This run uses the ASAP7 PDK with modified .lib files. The gates' delay, capacitance and power values were changed, so the results differ from those of the original ASAP7. The other PDK files (.lef, .gds, wire RC) are unchanged.

===== src/rtl/accelerator_vector_integration_feeder.sv =====
// -----------------------------------------------------------------------------
// accelerator_vector_integration_feeder
//
// Upstream stage of the vector integration accelerator. Samples from the
// producer are buffered in a FIFO. On START the run configuration is latched
// and the integrator is kicked. Elements are then streamed to it one per
// request, with the first element of each vector tagged. READY pulses once
// the integrator reports completion.
//
// Ports:
//   CLK, RST                         clock, asynchronous active-high reset
//   START / READY                    run start (IDLE only) / end-of-run pulse
//   WRITE_ENABLE, DATA_IN            producer push interface
//   FULL, EMPTY, COUNT               registered FIFO status
//   SIZE_IN/PERIOD_IN/LENGTH_IN      run configuration
//   SIZE_OUT/PERIOD_OUT/LENGTH_OUT   latched configuration to integrator
//   INTEGRATION_START                one-cycle start pulse to integrator
//   INTEGRATION_READY                integrator finished
//   ELEMENT_REQUEST                  integrator asks for next element
//   DATA_OUT, DATA_OUT_VECTOR_ENABLE element and its valid pulse
//   DATA_OUT_SCALAR_ENABLE           pulses with the first element of a vector
//
// Optional feature macro: ACCELERATOR_VECTOR_INTEGRATION_FEEDER_OVERFLOW_EN
//   When defined, adds OVERFLOW: sticky flag set by any push attempt while
//   FULL, cleared by an accepted START.
// -----------------------------------------------------------------------------
module accelerator_vector_integration_feeder #(
    parameter int unsigned DATA_SIZE    = 64,
    parameter int unsigned CONTROL_SIZE = 64,
    parameter int unsigned FIFO_DEPTH   = 16
) (
    input  logic                          CLK,
    input  logic                          RST,
    input  logic                          START,
    output logic                          READY,
    input  logic                          WRITE_ENABLE,
    input  logic [DATA_SIZE-1:0]          DATA_IN,
    output logic                          FULL,
    output logic                          EMPTY,
    output logic [$clog2(FIFO_DEPTH):0]   COUNT,
    input  logic [DATA_SIZE-1:0]          SIZE_IN,
    input  logic [DATA_SIZE-1:0]          PERIOD_IN,
    input  logic [DATA_SIZE-1:0]          LENGTH_IN,
    output logic [DATA_SIZE-1:0]          SIZE_OUT,
    output logic [DATA_SIZE-1:0]          PERIOD_OUT,
    output logic [DATA_SIZE-1:0]          LENGTH_OUT,
    output logic                          INTEGRATION_START,
    input  logic                          INTEGRATION_READY,
    input  logic                          ELEMENT_REQUEST,
    output logic [DATA_SIZE-1:0]          DATA_OUT,
    output logic                          DATA_OUT_VECTOR_ENABLE,
    output logic                          DATA_OUT_SCALAR_ENABLE
`ifdef ACCELERATOR_VECTOR_INTEGRATION_FEEDER_OVERFLOW_EN
    ,
    output logic                          OVERFLOW
`endif
);

    // CONTROL_SIZE has no internal use; folded in as a zero term so it is referenced.
    localparam int unsigned AW = $clog2(FIFO_DEPTH) + 0 * CONTROL_SIZE;
    localparam int unsigned CW = AW + 1;

    typedef enum logic [1:0] {
        S_IDLE,
        S_STREAM,
        S_END
    } state_t;

    state_t                 state_q;
    logic [DATA_SIZE-1:0]   mem_q [FIFO_DEPTH];
    logic [AW-1:0]          wr_ptr_q;
    logic [AW-1:0]          rd_ptr_q;
    logic [CW-1:0]          count_q;
    logic [CW-1:0]          count_d;
    logic                   full_q;
    logic                   empty_q;
    logic [DATA_SIZE-1:0]   size_q;
    logic [DATA_SIZE-1:0]   period_q;
    logic [DATA_SIZE-1:0]   length_q;
    logic [DATA_SIZE-1:0]   elem_q;
    logic [DATA_SIZE-1:0]   vec_q;
    logic                   pending_q;
    logic [DATA_SIZE-1:0]   data_q;
    logic                   vec_en_q;
    logic                   scl_en_q;
    logic                   istart_q;
    logic                   ready_q;
`ifdef ACCELERATOR_VECTOR_INTEGRATION_FEEDER_OVERFLOW_EN
    logic                   overflow_q;
`endif

    logic push_en;
    logic pop_en;
    logic last_elem;
    logic last_vec;

    // A push while FULL is dropped even if a pop frees a slot this cycle.
    assign push_en   = WRITE_ENABLE && !full_q;
    assign pop_en    = (state_q == S_STREAM) && (ELEMENT_REQUEST || pending_q) && !empty_q;
    assign last_elem = (elem_q == length_q - DATA_SIZE'(1));
    assign last_vec  = (vec_q == size_q - DATA_SIZE'(1));

    // Occupancy after this edge.
    always_comb begin
        count_d = count_q;
        if (push_en && !pop_en) begin
            count_d = count_q + CW'(1);
        end else if (!push_en && pop_en) begin
            count_d = count_q - CW'(1);
        end
    end

    // FIFO storage; contents need no reset since the pointers are flushed.
    always_ff @(posedge CLK) begin
        if (push_en) begin
            mem_q[wr_ptr_q] <= DATA_IN;
        end
    end

    // FIFO pointers, run control FSM and registered outputs.
    always_ff @(posedge CLK or posedge RST) begin
        if (RST) begin
            state_q    <= S_IDLE;
            wr_ptr_q   <= '0;
            rd_ptr_q   <= '0;
            count_q    <= '0;
            full_q     <= 1'b0;
            empty_q    <= 1'b1;
            size_q     <= '0;
            period_q   <= '0;
            length_q   <= '0;
            elem_q     <= '0;
            vec_q      <= '0;
            pending_q  <= 1'b0;
            data_q     <= '0;
            vec_en_q   <= 1'b0;
            scl_en_q   <= 1'b0;
            istart_q   <= 1'b0;
            ready_q    <= 1'b0;
`ifdef ACCELERATOR_VECTOR_INTEGRATION_FEEDER_OVERFLOW_EN
            overflow_q <= 1'b0;
`endif
        end else begin
            vec_en_q <= 1'b0;
            scl_en_q <= 1'b0;
            istart_q <= 1'b0;
            ready_q  <= 1'b0;

            if (push_en) begin
                wr_ptr_q <= wr_ptr_q + AW'(1);
            end
            if (pop_en) begin
                rd_ptr_q <= rd_ptr_q + AW'(1);
            end
            count_q <= count_d;
            full_q  <= (count_d == CW'(FIFO_DEPTH));
            empty_q <= (count_d == '0);

            case (state_q)
                S_IDLE: begin
                    if (START) begin
                        size_q    <= SIZE_IN;
                        period_q  <= PERIOD_IN;
                        length_q  <= LENGTH_IN;
                        elem_q    <= '0;
                        vec_q     <= '0;
                        pending_q <= 1'b0;
                        istart_q  <= 1'b1;
`ifdef ACCELERATOR_VECTOR_INTEGRATION_FEEDER_OVERFLOW_EN
                        overflow_q <= 1'b0;
`endif
                        // Degenerate run: nothing to stream, go straight to completion wait.
                        if (SIZE_IN == '0 || LENGTH_IN == '0) begin
                            state_q <= S_END;
                        end else begin
                            state_q <= S_STREAM;
                        end
                    end
                end
                S_STREAM: begin
                    if (pop_en) begin
                        data_q    <= mem_q[rd_ptr_q];
                        vec_en_q  <= 1'b1;
                        scl_en_q  <= (elem_q == '0);
                        pending_q <= 1'b0;
                        if (last_elem) begin
                            elem_q <= '0;
                            vec_q  <= vec_q + DATA_SIZE'(1);
                            if (last_vec) begin
                                state_q <= S_END;
                            end
                        end else begin
                            elem_q <= elem_q + DATA_SIZE'(1);
                        end
                    end else if (ELEMENT_REQUEST) begin
                        // Only reachable while EMPTY: remember one outstanding request.
                        pending_q <= 1'b1;
                    end
                end
                S_END: begin
                    if (INTEGRATION_READY) begin
                        ready_q <= 1'b1;
                        state_q <= S_IDLE;
                    end
                end
                default: state_q <= S_IDLE;
            endcase

`ifdef ACCELERATOR_VECTOR_INTEGRATION_FEEDER_OVERFLOW_EN
            if (WRITE_ENABLE && full_q) begin
                overflow_q <= 1'b1;
            end
`endif
        end
    end

    assign READY                  = ready_q;
    assign FULL                   = full_q;
    assign EMPTY                  = empty_q;
    assign COUNT                  = count_q;
    assign SIZE_OUT               = size_q;
    assign PERIOD_OUT             = period_q;
    assign LENGTH_OUT             = length_q;
    assign INTEGRATION_START      = istart_q;
    assign DATA_OUT               = data_q;
    assign DATA_OUT_VECTOR_ENABLE = vec_en_q;
    assign DATA_OUT_SCALAR_ENABLE = scl_en_q;
`ifdef ACCELERATOR_VECTOR_INTEGRATION_FEEDER_OVERFLOW_EN
    assign OVERFLOW               = overflow_q;
`endif

endmodule

===== config.mk =====
export PLATFORM = asap7
export DESIGN_NAME = accelerator_vector_integration_feeder
export DESIGN_NICKNAME = d
export VERILOG_FILES = /design/src/rtl/accelerator_vector_integration_feeder.sv
export SDC_FILE = /design/constraint.sdc
export NUM_CORES = 2
export LEC_CHECK = 0
export BUFFER_PORTS_ARGS = -buffer_cell BUFx3_ASAP7_75t_R
export CAP_MARGIN = 40
export CORE_MARGIN = 1
export CORE_UTILIZATION = 51
export CORNER = WC
export CTS_CLUSTER_DIAMETER = 25
export DETAILED_ROUTE_END_ITERATION = 8
export PLACE_DENSITY = 0.69
export SLEW_MARGIN = 10
export SYNTH_ARGS = -nofsm -noshare
export SYNTH_HDL_FRONTEND = slang
export SYNTH_SLANG_ARGS = --single-unit
export WC_NLDM_LIB_FILES = /design/modified/asap7sc7p5t_AO_RVT_SS_nldm_211120.lib /design/modified/asap7sc7p5t_INVBUF_RVT_SS_nldm_220122.lib /design/modified/asap7sc7p5t_OA_RVT_SS_nldm_211120.lib /design/modified/asap7sc7p5t_SIMPLE_RVT_SS_nldm_211120.lib /design/modified/asap7sc7p5t_SEQ_RVT_SS_nldm_220123.lib

===== constraint.sdc =====
# times in ps, capacitances in fF
create_clock -name CLK -period 11790 [get_ports CLK]
set_input_delay 2358 -clock CLK [delete_from_list [all_inputs] [get_ports CLK]]
set_output_delay 2358 -clock CLK [all_outputs]
set_load 5 [all_outputs]

===== asap7_excerpts/config.mk =====
# Excerpt of asap7/config.mk
# A value set with ?= is a default, which the design's own settings replace.
export DONT_USE_CELLS          = *x1p*_ASAP7* *xp*_ASAP7*
export DONT_USE_CELLS          += SDF* ICG*
export MIN_ROUTING_LAYER       ?= M2
export MIN_CLK_ROUTING_LAYER   ?= M4
export MAX_ROUTING_LAYER       ?= M7

===== asap7_excerpts/tech.lef =====
# Excerpt of asap7/lef/asap7_tech_1x_201209.lef
LAYER M2
  TYPE ROUTING ;
  DIRECTION HORIZONTAL ;
  WIDTH 0.018 ;
  PITCH 0.045 0.036 ;
END M2
LAYER M3
  TYPE ROUTING ;
  DIRECTION VERTICAL ;
  PITCH 0.036 ;
  WIDTH 0.018 ;
END M3
LAYER M4
  TYPE ROUTING ;
  DIRECTION HORIZONTAL ;
  PITCH 0.048 ;
  WIDTH 0.024 ;
END M4
LAYER M5
  TYPE ROUTING ;
  DIRECTION VERTICAL ;
  PITCH 0.048 ;
  WIDTH 0.024 ;
END M5
LAYER M6
  TYPE ROUTING ;
  DIRECTION HORIZONTAL ;
  PITCH 0.064 ;
  WIDTH 0.032 ;
END M6
LAYER M7
  TYPE ROUTING ;
  DIRECTION VERTICAL ;
  PITCH 0.064 ;
  WIDTH 0.032 ;
  TYPE ROUTING ;
  DIRECTION VERTICAL ;
END M7
# Excerpt of asap7/lef/asap7sc7p5t_28_R_1x_220121a.lef
SITE asap7sc7p5t
  CLASS CORE ;
  SIZE 0.054 BY 0.270 ;
END asap7sc7p5t

===== asap7_excerpts/setRC.tcl =====
# Excerpt of asap7/setRC.tcl
# kohm/um and fF/um, for estimates until the routed wires are extracted.
set_layer_rc -layer M2 -resistance 4.62311E-02 -capacitance 1.84542E-01
set_layer_rc -layer M3 -resistance 3.63251E-02 -capacitance 1.53955E-01
set_layer_rc -layer M4 -resistance 2.03083E-02 -capacitance 1.89434E-01
set_layer_rc -layer M5 -resistance 1.93005E-02 -capacitance 1.71593E-01
set_layer_rc -layer M6 -resistance 1.18619E-02 -capacitance 1.76146E-01
set_layer_rc -layer M7 -resistance 1.25311E-02 -capacitance 1.47030E-01
set_wire_rc -signal -resistance 3.23151E-02 -capacitance 1.73323E-01
set_wire_rc -clock -resistance 5.13971E-02 -capacitance 1.44549E-01

===== asap7_excerpts/modified/cells.lib =====
/* modified .lib (not the original values) */
/* Excerpt of the modified library that the flow read. It holds, for a selection of cell families,
   the type with the most instances after synthesis. Some cells of the worst setup path after layout
   are included. Delay tables are given for some arcs of that path, cut to the rows and columns near
   its slews and loads. Of an arc's conditions, only those that set its delay on the path are kept.
   The other tables are samples, cut to their first index points. Units and nominal conditions, the
   same in each file, are given once. Other cells, attributes and tables are omitted. */
/* /design/modified/asap7sc7p5t_AO_RVT_SS_nldm_211120.lib (modified) */
library (asap7sc7p5t_AO_RVT_SS_nldm_211120) {
  delay_model : table_lookup;
  capacitive_load_unit (1,ff);
  leakage_power_unit : "1pW";
  time_unit : "1ps";
  voltage_unit : "1V";
  nom_voltage : 0.63;
  lu_table_template (delay_template_7x7_x1) {
    variable_1 : input_net_transition;
    variable_2 : total_output_net_capacitance;
  }
  power_lut_template (power_template_7x7_x1) {
    variable_1 : input_transition_time;
    variable_2 : total_output_net_capacitance;
  }
  cell (AO21x1_ASAP7_75t_R) {
    area : 0.08748;
    leakage_power () {
      value : 2457.18;
    }
    pin (Y) {
      direction : output;
      function : "(A1 * A2) + (B)";
      max_capacitance : 46.08;
      timing () {
        related_pin : "A1";
        timing_sense : positive_unate;
        timing_type : combinational;
        cell_rise (delay_template_7x7_x1) {
          index_1 ("5, 10");
          index_2 ("0.72, 1.44");
          values ( \
            "38.5127, 46.708", \
            "40.4835, 48.6837" \
          );
        }
      }
      internal_power () {
        related_pin : "B";
        when : "(!A1 * !A2)";
        rise_power (power_template_7x7_x1) {
          index_1 ("5, 10");
          index_2 ("0.72, 1.44");
          values ( \
            "0.0809161, 0.0835705", \
            "0.0785722, 0.0813293" \
          );
        }
      }
    }
    pin (A1) {
      direction : input;
      capacitance : 0.391025;
      rise_capacitance : 0.391025;
      fall_capacitance : 0.385366;
    }
    pin (A2) {
      direction : input;
      capacitance : 0.401472;
      rise_capacitance : 0.401291;
      fall_capacitance : 0.401472;
    }
    pin (B) {
      direction : input;
      capacitance : 0.402147;
      rise_capacitance : 0.399259;
      fall_capacitance : 0.402147;
    }
  }
}
/* /design/modified/asap7sc7p5t_INVBUF_RVT_SS_nldm_220122.lib (modified) */
library (asap7sc7p5t_INVBUF_RVT_SS_nldm_211120) {
  lu_table_template (delay_template_7x7_x1) {
    variable_1 : input_net_transition;
    variable_2 : total_output_net_capacitance;
  }
  power_lut_template (power_template_7x7_x1) {
    variable_1 : input_transition_time;
    variable_2 : total_output_net_capacitance;
  }
  cell (BUFx2_ASAP7_75t_R) {
    area : 0.0729;
    leakage_power () {
      value : 2885.43;
    }
    pin (Y) {
      direction : output;
      function : "A";
      max_capacitance : 92.16;
      internal_power () {
        related_pin : "A";
        rise_power (power_template_7x7_x1) {
          index_1 ("5, 10, 20");
          index_2 ("1.44, 2.88, 5.76");
          values ( \
            "0.191708, 0.200439, 0.207273", \
            "0.189057, 0.197497, 0.204403", \
            "0.183226, 0.190378, 0.197669" \
          );
        }
      }
    }
    pin (A) {
      direction : input;
      capacitance : 0.552085;
      rise_capacitance : 0.552085;
      fall_capacitance : 0.551949;
    }
  }
  cell (BUFx3_ASAP7_75t_R) {
    area : 0.08748;
    pin (Y) {
      direction : output;
      function : "A";
      max_capacitance : 92.16;
      timing () {
        related_pin : "A";
        timing_sense : positive_unate;
        timing_type : combinational;
        cell_rise (delay_template_7x7_x1) {
          index_1 ("5, 10");
          index_2 ("1.44, 2.88");
          values ( \
            "26.5831, 31.2264", \
            "28.7633, 33.3868" \
          );
        }
      }
    }
    pin (A) {
      direction : input;
      capacitance : 0.640601;
      rise_capacitance : 0.640545;
      fall_capacitance : 0.640601;
    }
  }
  cell (INVx1_ASAP7_75t_R) {
    area : 0.04374;
    leakage_power () {
      value : 1315.31;
    }
    pin (Y) {
      direction : output;
      function : "!A";
      max_capacitance : 46.08;
      timing () {
        related_pin : "A";
        timing_sense : negative_unate;
        timing_type : combinational;
        cell_fall (delay_template_7x7_x1) {
          index_1 ("5, 10, 20, 40");
          index_2 ("0.72, 1.44");
          values ( \
            "13.6093, 19.5547", \
            "16.8647, 22.638", \
            "22.3798, 29.0022", \
            "30.1777, 39.5363" \
          );
        }
      }
    }
    pin (A) {
      direction : input;
      capacitance : 0.509314;
      rise_capacitance : 0.509314;
      fall_capacitance : 0.508739;
    }
  }
}
/* /design/modified/asap7sc7p5t_OA_RVT_SS_nldm_211120.lib (modified) */
library (asap7sc7p5t_OA_RVT_SS_nldm_211120) {
  lu_table_template (delay_template_7x7_x1) {
    variable_1 : input_net_transition;
    variable_2 : total_output_net_capacitance;
  }
  cell (OA211x2_ASAP7_75t_R) {
    area : 0.11664;
    leakage_power () {
      value : 2761.01;
    }
    pin (Y) {
      direction : output;
      function : "(A1 * B * C) + (A2 * B * C)";
      max_capacitance : 92.16;
    }
    pin (A1) {
      direction : input;
      capacitance : 0.443468;
      rise_capacitance : 0.441053;
      fall_capacitance : 0.443468;
    }
    pin (A2) {
      direction : input;
      capacitance : 0.471775;
      rise_capacitance : 0.471775;
      fall_capacitance : 0.471334;
    }
    pin (B) {
      direction : input;
      capacitance : 0.357643;
      rise_capacitance : 0.357643;
      fall_capacitance : 0.352736;
    }
    pin (C) {
      direction : input;
      capacitance : 0.367653;
      rise_capacitance : 0.367653;
      fall_capacitance : 0.360904;
    }
  }
  cell (OA21x2_ASAP7_75t_R) {
    area : 0.10206;
    pin (Y) {
      direction : output;
      function : "(A1 * B) + (A2 * B)";
      max_capacitance : 92.16;
      timing () {
        related_pin : "B";
        timing_sense : positive_unate;
        timing_type : combinational;
        when : "(A1 * !A2)";
        cell_fall (delay_template_7x7_x1) {
          index_1 ("80, 160");
          index_2 ("5.76, 11.52, 23.04");
          values ( \
            "85.0508, 105.546, 145.12", \
            "105.33, 126.146, 165.885" \
          );
        }
      }
    }
    pin (A1) {
      direction : input;
      capacitance : 0.502745;
      rise_capacitance : 0.498164;
      fall_capacitance : 0.502745;
    }
    pin (A2) {
      direction : input;
      capacitance : 0.532066;
      rise_capacitance : 0.532066;
      fall_capacitance : 0.531302;
    }
    pin (B) {
      direction : input;
      capacitance : 0.520976;
      rise_capacitance : 0.520976;
      fall_capacitance : 0.515036;
    }
  }
}
/* /design/modified/asap7sc7p5t_SIMPLE_RVT_SS_nldm_211120.lib (modified) */
library (asap7sc7p5t_SIMPLE_RVT_SS_nldm_211120) {
  lu_table_template (delay_template_7x7_x1) {
    variable_1 : input_net_transition;
    variable_2 : total_output_net_capacitance;
  }
  cell (AND2x2_ASAP7_75t_R) {
    area : 0.08748;
    leakage_power () {
      value : 4268.49;
    }
    pin (Y) {
      direction : output;
      function : "(A * B)";
      max_capacitance : 92.16;
      timing () {
        related_pin : "B";
        timing_sense : positive_unate;
        timing_type : combinational;
        cell_rise (delay_template_7x7_x1) {
          index_1 ("20, 40");
          index_2 ("1.44, 2.88");
          values ( \
            "54.223, 63.5727", \
            "64.6049, 73.9165" \
          );
        }
      }
    }
    pin (A) {
      direction : input;
      capacitance : 0.447496;
      rise_capacitance : 0.447496;
      fall_capacitance : 0.437154;
    }
    pin (B) {
      direction : input;
      capacitance : 0.490388;
      rise_capacitance : 0.489888;
      fall_capacitance : 0.490388;
    }
  }
  cell (MAJx2_ASAP7_75t_R) {
    area : 0.13122;
    leakage_power () {
      value : 5650.37;
    }
    pin (Y) {
      direction : output;
      function : "(A * B) + (A * C) + (B * C)";
      max_capacitance : 92.16;
      timing () {
        related_pin : "A";
        timing_sense : positive_unate;
        timing_type : combinational;
        cell_rise (delay_template_7x7_x1) {
          index_1 ("5, 10");
          index_2 ("1.44, 2.88");
          values ( \
            "57.7122, 68.4311", \
            "60.4884, 71.1775" \
          );
        }
      }
    }
    pin (A) {
      direction : input;
      capacitance : 0.60035;
      rise_capacitance : 0.600042;
      fall_capacitance : 0.60035;
    }
    pin (B) {
      direction : input;
      capacitance : 1.12993;
      rise_capacitance : 1.12086;
      fall_capacitance : 1.12993;
    }
    pin (C) {
      direction : input;
      capacitance : 0.953231;
      rise_capacitance : 0.953231;
      fall_capacitance : 0.951387;
    }
  }
  cell (NAND2x1_ASAP7_75t_R) {
    area : 0.08748;
    leakage_power () {
      value : 1152.49;
    }
    pin (Y) {
      direction : output;
      function : "(!A) + (!B)";
      max_capacitance : 46.08;
      timing () {
        related_pin : "A";
        timing_sense : negative_unate;
        timing_type : combinational;
        cell_rise (delay_template_7x7_x1) {
          index_1 ("5, 10, 20");
          index_2 ("0.72, 1.44, 2.88");
          values ( \
            "22.9462, 30.2222, 44.4674", \
            "25.4667, 32.8051, 47.1095", \
            "30.8897, 38.1836, 52.4885" \
          );
        }
      }
    }
    pin (A) {
      direction : input;
      capacitance : 0.795413;
      rise_capacitance : 0.795413;
      fall_capacitance : 0.767481;
    }
    pin (B) {
      direction : input;
      capacitance : 0.795022;
      rise_capacitance : 0.794943;
      fall_capacitance : 0.795022;
    }
  }
  cell (NOR2x1_ASAP7_75t_R) {
    area : 0.08748;
    leakage_power () {
      value : 2583.33;
    }
    pin (Y) {
      direction : output;
      function : "(!A * !B)";
      max_capacitance : 46.08;
      timing () {
        related_pin : "A";
        timing_sense : negative_unate;
        timing_type : combinational;
        cell_rise (delay_template_7x7_x1) {
          index_1 ("5, 10");
          index_2 ("0.72, 1.44");
          values ( \
            "25.3794, 33.8425", \
            "28.3498, 36.8757" \
          );
        }
      }
    }
    pin (A) {
      direction : input;
      capacitance : 0.78037;
      rise_capacitance : 0.757866;
      fall_capacitance : 0.78037;
    }
    pin (B) {
      direction : input;
      capacitance : 0.793193;
      rise_capacitance : 0.793193;
      fall_capacitance : 0.791763;
    }
  }
  cell (OR3x1_ASAP7_75t_R) {
    area : 0.08748;
    leakage_power () {
      value : 1297.88;
    }
    pin (Y) {
      direction : output;
      function : "(A) + (B) + (C)";
      max_capacitance : 46.08;
    }
    pin (A) {
      direction : input;
      capacitance : 0.532704;
      rise_capacitance : 0.532704;
      fall_capacitance : 0.531986;
    }
    pin (B) {
      direction : input;
      capacitance : 0.495576;
      rise_capacitance : 0.48918;
      fall_capacitance : 0.495576;
    }
    pin (C) {
      direction : input;
      capacitance : 0.496081;
      rise_capacitance : 0.487415;
      fall_capacitance : 0.496081;
    }
  }
  cell (OR5x1_ASAP7_75t_R) {
    area : 0.11664;
    pin (Y) {
      direction : output;
      function : "(A) + (B) + (C) + (D) + (E)";
      max_capacitance : 46.08;
      timing () {
        related_pin : "C";
        timing_sense : positive_unate;
        timing_type : combinational;
        cell_fall (delay_template_7x7_x1) {
          index_1 ("160, 320");
          index_2 ("2.88, 5.76, 11.52");
          values ( \
            "214.553, 251.159, 313.844", \
            "243.714, 282.055, 345.554" \
          );
        }
      }
    }
    pin (A) {
      direction : input;
      capacitance : 0.468566;
      rise_capacitance : 0.468566;
      fall_capacitance : 0.466547;
    }
    pin (B) {
      direction : input;
      capacitance : 0.421697;
      rise_capacitance : 0.415648;
      fall_capacitance : 0.421697;
    }
    pin (C) {
      direction : input;
      capacitance : 0.420198;
      rise_capacitance : 0.412324;
      fall_capacitance : 0.420198;
    }
    pin (D) {
      direction : input;
      capacitance : 0.42144;
      rise_capacitance : 0.412165;
      fall_capacitance : 0.42144;
    }
    pin (E) {
      direction : input;
      capacitance : 0.45752;
      rise_capacitance : 0.447285;
      fall_capacitance : 0.45752;
    }
  }
  cell (TIEHIx1_ASAP7_75t_R) {
    area : 0.04374;
    leakage_power () {
      value : 2.03134;
    }
    pin (H) {
      direction : output;
      function : "1";
    }
  }
  cell (XNOR2x2_ASAP7_75t_R) {
    area : 0.16038;
    leakage_power () {
      value : 6395.92;
    }
    pin (Y) {
      direction : output;
      function : "(A * B) + (!A * !B)";
      max_capacitance : 92.16;
    }
    pin (A) {
      direction : input;
      capacitance : 0.965344;
      rise_capacitance : 0.964473;
      fall_capacitance : 0.965344;
    }
    pin (B) {
      direction : input;
      capacitance : 0.918906;
      rise_capacitance : 0.918906;
      fall_capacitance : 0.827803;
    }
  }
  cell (XOR2x2_ASAP7_75t_R) {
    area : 0.16038;
    pin (Y) {
      direction : output;
      function : "(A * !B) + (!A * B)";
      max_capacitance : 92.16;
      timing () {
        related_pin : "B";
        timing_sense : negative_unate;
        timing_type : combinational;
        when : "A";
        cell_rise (delay_template_7x7_x1) {
          index_1 ("80, 160");
          index_2 ("1.44, 2.88, 5.76");
          values ( \
            "96.3764, 104.59, 118.852", \
            "115.708, 124.014, 138.251" \
          );
        }
      }
    }
    pin (A) {
      direction : input;
      capacitance : 0.906563;
      rise_capacitance : 0.838352;
      fall_capacitance : 0.906563;
    }
    pin (B) {
      direction : input;
      capacitance : 0.964237;
      rise_capacitance : 0.964237;
      fall_capacitance : 0.955673;
    }
  }
}
/* /design/modified/asap7sc7p5t_SEQ_RVT_SS_nldm_220123.lib (modified) */
library (asap7sc7p5t_SEQ_RVT_SS_nldm_220123) {
  lu_table_template (delay_template_7x7) {
    variable_1 : input_net_transition;
    variable_2 : total_output_net_capacitance;
  }
  power_lut_template (passive_power_template_7x1) {
    variable_1 : input_transition_time;
  }
  cell (DFFHQNx1_ASAP7_75t_R) {
    area : 0.2916;
    leakage_power () {
      value : 5855.73;
    }
    pin (QN) {
      direction : output;
      function : "IQN";
      max_capacitance : 46.08;
      timing () {
        related_pin : "CLK";
        timing_sense : non_unate;
        timing_type : rising_edge;
        cell_rise (delay_template_7x7) {
          index_1 ("5, 10, 20");
          index_2 ("0.72, 1.44, 2.88");
          values ( \
            "73.0271, 81.1268, 94.3896", \
            "74.9425, 83.0367, 96.3058", \
            "78.8435, 86.9325, 100.197" \
          );
        }
      }
    }
    pin (CLK) {
      direction : input;
      capacitance : 0.406441;
      rise_capacitance : 0.406376;
      fall_capacitance : 0.406441;
      internal_power () {
        when : "(!D * !QN)";
        fall_power (passive_power_template_7x1) {
          index_1 ("5, 10");
          values ( \
            "0.600232, 0.597435" \
          );
        }
      }
    }
    pin (D) {
      direction : input;
      capacitance : 0.477501;
      rise_capacitance : 0.477501;
      fall_capacitance : 0.471978;
    }
    ff (IQN,IQNN) {
      clocked_on : "CLK";
      next_state : "!D";
    }
  }
}

Results with the modified .lib:
Cells and area after synthesis, for the excerpt's cell types
{"cell": "BUFx2", "n": 1647, "total_area_um2": 120.066}
{"cell": "AO21x1", "n": 1320, "total_area_um2": 115.474}
{"cell": "NOR2x1", "n": 1194, "total_area_um2": 104.451}
{"cell": "DFFHQNx1", "n": 1024, "total_area_um2": 298.598}
{"cell": "INVx1", "n": 766, "total_area_um2": 33.505}
{"cell": "OA211x2", "n": 434, "total_area_um2": 50.622}
{"cell": "AND2x2", "n": 374, "total_area_um2": 32.718}
{"cell": "OA21x2", "n": 334, "total_area_um2": 34.088}
{"cell": "NAND2x1", "n": 317, "total_area_um2": 27.731}
{"cell": "OR3x1", "n": 245, "total_area_um2": 21.433}
{"cell": "XNOR2x2", "n": 158, "total_area_um2": 25.340}
{"cell": "XOR2x2", "n": 81, "total_area_um2": 12.991}
{"cell": "OR5x1", "n": 53, "total_area_um2": 6.182}
{"cell": "MAJx2", "n": 4, "total_area_um2": 0.525}
{"cell": "TIEHIx1", "n": 1, "total_area_um2": 0.044}
{"cell": "other types (21)", "n": 1292, "total_area_um2": 244.463}
{"cell": "total", "n": 9244, "total_area_um2": 1128.230}

Worst setup path after layout, arc by arc
Extracted parasitics: loads include the wires, and delays are computed at the effective capacitance, not at the whole load.
{"block": "layout_path_start", "kind": "in2reg", "input_arrival_ps": 2358.0}
{"cell": "BUFx3", "pins": "A to Y", "edges": "rise to rise", "wire_delay_in_ps": 0.7, "in_slew_ps": 2.1, "fanout": 2, "load_cap_fF": 1.57, "arc_delay_ps": 25.7, "t_out_ps": 2384.4}
{"cell": "INVx1", "pins": "A to Y", "edges": "rise to fall", "wire_delay_in_ps": 0.2, "in_slew_ps": 17.4, "fanout": 2, "load_cap_fF": 1.07, "arc_delay_ps": 24.1, "t_out_ps": 2408.6}
{"cell": "OR3x1", "pins": "C to Y", "edges": "fall to fall", "wire_delay_in_ps": 0.1, "in_slew_ps": 25.7, "fanout": 3, "load_cap_fF": 2.88, "arc_delay_ps": 122.4, "t_out_ps": 2531.1}
{"cell": "OA21x2", "pins": "B to Y", "edges": "fall to fall", "wire_delay_in_ps": 0.1, "in_slew_ps": 83.2, "fanout": 26, "load_cap_fF": 20.81, "arc_delay_ps": 134.4, "t_out_ps": 2665.7}
{"cell": "OR5x1", "pins": "C to Y", "edges": "fall to fall", "wire_delay_in_ps": 6.3, "in_slew_ps": 173.2, "fanout": 7, "load_cap_fF": 5.43, "arc_delay_ps": 248.9, "t_out_ps": 2920.9}
{"cell": "OR5x1", "pins": "E to Y", "edges": "fall to fall", "wire_delay_in_ps": 1.5, "in_slew_ps": 156.6, "fanout": 5, "load_cap_fF": 3.23, "arc_delay_ps": 215.8, "t_out_ps": 3138.1}
{"cell": "OR5x1", "pins": "E to Y", "edges": "fall to fall", "wire_delay_in_ps": 0.4, "in_slew_ps": 109.4, "fanout": 6, "load_cap_fF": 4.73, "arc_delay_ps": 226.2, "t_out_ps": 3364.7}
{"cell": "OR4x1", "pins": "D to Y", "edges": "fall to fall", "wire_delay_in_ps": 0.6, "in_slew_ps": 141.0, "fanout": 4, "load_cap_fF": 3.19, "arc_delay_ps": 183.2, "t_out_ps": 3548.5}
{"cell": "OR4x1", "pins": "D to Y", "edges": "fall to fall", "wire_delay_in_ps": 0.3, "in_slew_ps": 99.7, "fanout": 3, "load_cap_fF": 2.55, "arc_delay_ps": 167.1, "t_out_ps": 3715.9}
{"cell": "XOR2x2", "pins": "B to Y", "edges": "fall to rise", "wire_delay_in_ps": 0.2, "in_slew_ps": 85.8, "fanout": 1, "load_cap_fF": 0.60, "arc_delay_ps": 93.0, "t_out_ps": 3809.0}
{"cell": "AND2x2", "pins": "B to Y", "edges": "rise to rise", "wire_delay_in_ps": 0.0, "in_slew_ps": 22.0, "fanout": 1, "load_cap_fF": 0.73, "arc_delay_ps": 50.7, "t_out_ps": 3859.7}
{"block": "layout_path_end", "t_arrival_ps": 3859.8, "required_ps": 11915.9, "setup_slack_ps": 8056.1}

Results with the modified .lib:
==> flow_summary.ini <==
[timing]
rsz0062_at_grt = no
timing.clock.skew_ps = 21.4
final_hold_viol_count = 0
max_freq_mhz = 268
fin_tns_setup_ps = 0
fin_ws_ps = 8056
setup-violations-final = 0
timing_worst_slew_pin_value_ps = 287
max_slew_margin_pct = 10.4
timing.hold.ws_ps = 97.9
portion_of_the_clock_cycle_consumed_by_the_worst_path_in_the_final_layout_pct = 31.7
timing.final.crit_period_ps = 3734
drv_slew = 0

[placement]
dpl.cell_count = 9061
preCtsSetupSlack_ps = 7895
detailed_place_hpwl_mm = 16.0
postPlaceCellArea_sq_um = 1100
buffer_ports.inserted = 528
placer_congestion = 0.620

[yosys]
post_synth_and_or_nand_nor_area_fraction_pct = 23.4
synthDominantAreaCellType = DFFHQNx1
post_synth_fa_ha_maj_area_fraction_pct = 0.0465
synth_compound_gate_area_share_pct = 19.4
yosys_warnings = 1
async_reset_ff_share_pct = 28.4
synth.distinct_cells = 36
netlist.area_leader.share_pct = 26.5
ys_seq_area_share_pct = 40.1
postSynth.topFlopCell = DFFHQNx1
syn_area_per_cell_sq_um = 0.122
synth_xor_xnor_area_share_pct = 3.40
synth_top_cells_by_area = DFFHQNx1 26%, DFFASRHQNx1 14%, BUFx2 11%
ys_ff_latch = 1430
synthesis.instances = 9244
dominant_combinational_cell_family_by_area_after_synthesis = simple AND/OR/NAND/NOR gates
synth.cell_area_sq_um = 1130

[grt]
track_usage_pct = 12.0
globalRouteOverflowTotal = 0
grt_pass1_vias = 64300
first_pass_grt_wire_length_mm = 37.1
grt.busiest_layer = M2
globalRoutem2Util_pct = 29.0
m4_usage_pct = 2.42
grt_start_max_net_pins = 146
m3_usage_pct = 23.8

[power]
power.clock.fraction_pct = 15.4
relative_contribution_of_sequential_cells_to_total_power_pct = 41.2
vdd_ir_drop_max_mv = 0.263
power.switching_fraction_pct = 26.2
power_density_nw_per_um2 = 686
power.share.combinational_pct = 43.4
finalPower_mw = 0.783
power.internal_mw = 0.557
cellLeakagePower_nw = 20600
net-switching-power_mw = 0.205

[route]
vias = 74000
detailedRoute.firstIterationViolations = 1671
drtAntennaViolNets = 0
firstDrtPassIters = 6
detail_route.wirelength_mm = 25.0
detail_route.drc_violations = 0
avgViaCountPerCell = 8.04
routedWlPerCell_microns = 2.72

[layout]
multi_input_area_sq_um = 522
final_cell_area_excluding_filler_cells_sq_um = 1140
share_of_layout_cells_above_drive_strength_1_pct = 27.3
final_cell_count_no_fill = 9207
layout.nets = 8980
number_of_inserted_filler_cells_in_the_final_layout = 10800
final_util_pct = 52.0
layout.cells.most_common = AO21x1
layout_common_cells = 1318 x AO21x1, 1194 x NOR2x1, 1024 x DFFHQNx1, 767 x INVx1, 547 x BUFx3
num_antenna_cells = 0
layout_stage_area_growth_over_the_synthesis_result_pct = 1.19
area.sequential_sq_um = 453

[floorplan]
floorplan.io_pins = 529
initial_utilization_pct = 51.4
die_height_microns = 49.0
die-width_microns = 49.0
die_area_sq_um = 2400
std_cell_rows = 173
design.core.area_sq_um = 2190

[clocking]
worst_skew_pair.late_latency_ps = 176
clk_pin_slew_ps = 28
cts_tree = built
postCtsSetupRepairBufs = 0
cts_repair_resize_count = 0
cts-root-buf = BUFx16f
tritoncts.num_buffers = 74
cts_num_sinks = 1430
clock_tree.htree_level_count = 3
worst_case_clock_buffer_depth = 3
cts-hold-fix-buffers = 0

[setup_path]
worstSetupStartpointType = input port
endpoint_kind = flip-flop
worst-endpoint-required_ps = 11916
start_point_of_the_critical_path = START
worst-endpoint-arrival_ps = 3860
reg_to_reg_critical_path_startpoint = vec_q[2]
worstPathMaxFanout = 26
timing.setup.critical_path_class = in -> reg

[min_path]
hold_path_startpoint = DATA_OUT[18]
hp-class = reg -> reg

[status]
outcome = completed

[job]
maxCapViolations = 0
==> worst paths after layout <==
kind                                   to  slack, ps  cells after the start
setup reg to reg                vec_q[60]      10006                     12
setup / recovery               elem_q[59]       8056                     11
hold reg to reg              DATA_OUT[18]         98                      1
max in group asynchronous  LENGTH_OUT[10]       9019                      6
min in group asynchronous    DATA_OUT[10]       2212                      2
hold / removal               DATA_OUT[18]         98                      1
==> power groups by stage <==
stage / sequential (mW) / clock, mW / combinational [mW]
finish: 0.323 / 0.121 / 0.339
global route: 0.326 / 0.125 / 0.354
CTS: 0.323 / 0.121 / 0.337
detailed placement: 0.328 / 0 / 0.335
global placement: 0.327 / 0 / 0.334
floorplan: 0.323 / 0 / 0.357
==> layout make-up <==
| type | instances | share of cell area (%) |
|---|---|---|
| well taps | 433 | 1.11 |
| clock inverters | 26 | 0.285 |
| clock buffers | 106 | 3.37 |
| tie cells | 406 | 1.56 |
| inverters | 766 | 2.95 |
| repair buffers | 640 | 5.36 |
| multi-input cells | 5400 | 45.7 |
| flip-flops and latches | 1430 | 39.6 |
==> metal layers <==
layer  wire, microns  part of all wire (%)  up-vias
M1                 -                     -    27900
M2              9640                    39    41000
M3             11900                    48     4655
M4              2400                   9.6      439
M5              1070                   4.3        6
M6                 0                     0        4
M7                 8                 0.032        -
==> worst max-delay path: stages <==
cell	delay, ps
BUFx3	26
INVx1	24
OR3x1	122
OA21x2	134
OR5x1	249
OR5x1	216
OR5x1	226
OR4x1	183
OR4x1	167
XOR2x2	93
AND2x2	51
==> synth_stat cells (3+ instances only) <==
master and count:
AND2x2 374, AND3x1 192, AND4x1 147, AND5x1 80
AO21x1 1320, AOI211x1 11, AOI21x1 87, AOI22x1 3
BUFx2 1647, DFFASRHQNx1 406, DFFHQNx1 1024, INVx1 766
MAJx2 4, NAND2x1 317, NAND3x1 11, NOR2x1 1194
NOR3x1 9, OA211x2 434, OA21x2 334, OAI21x1 25
OAI22x1 8, OR2x2 231, OR3x1 245, OR4x1 69
OR5x1 53, XNOR2x2 158, XOR2x2 81
==> state kept, by name (all words and copies together) (netlist names) <==
| name | count |
|---|---|
| vec_q | 64 |
| mem_q | 1024 |
| COUNT | 5 |
| state_q | 2 |
| INTEGRATION_START | 1 |
| PERIOD_OUT | 64 |
| SIZE_OUT | 64 |
| rd_ptr_q | 4 |
| elem_q | 64 |
| EMPTY | 1 |
| wr_ptr_q | 4 |
| DATA_OUT | 64 |
| DATA_OUT_SCALAR_ENABLE | 1 |
| DATA_OUT_VECTOR_ENABLE | 1 |
| LENGTH_OUT | 64 |
| pending_q | 1 |
| FULL | 1 |
| READY | 1 |
==> cell families after synthesis <==
group | count (synthesis)
compound gates | 2235
xor+xnor | 239
fa+ha+maj | 4
buf+inv | 2413
flops | 1430
other cells | 1
simple gates | 2922
Note: power is estimated with default switching activity, not from simulation.
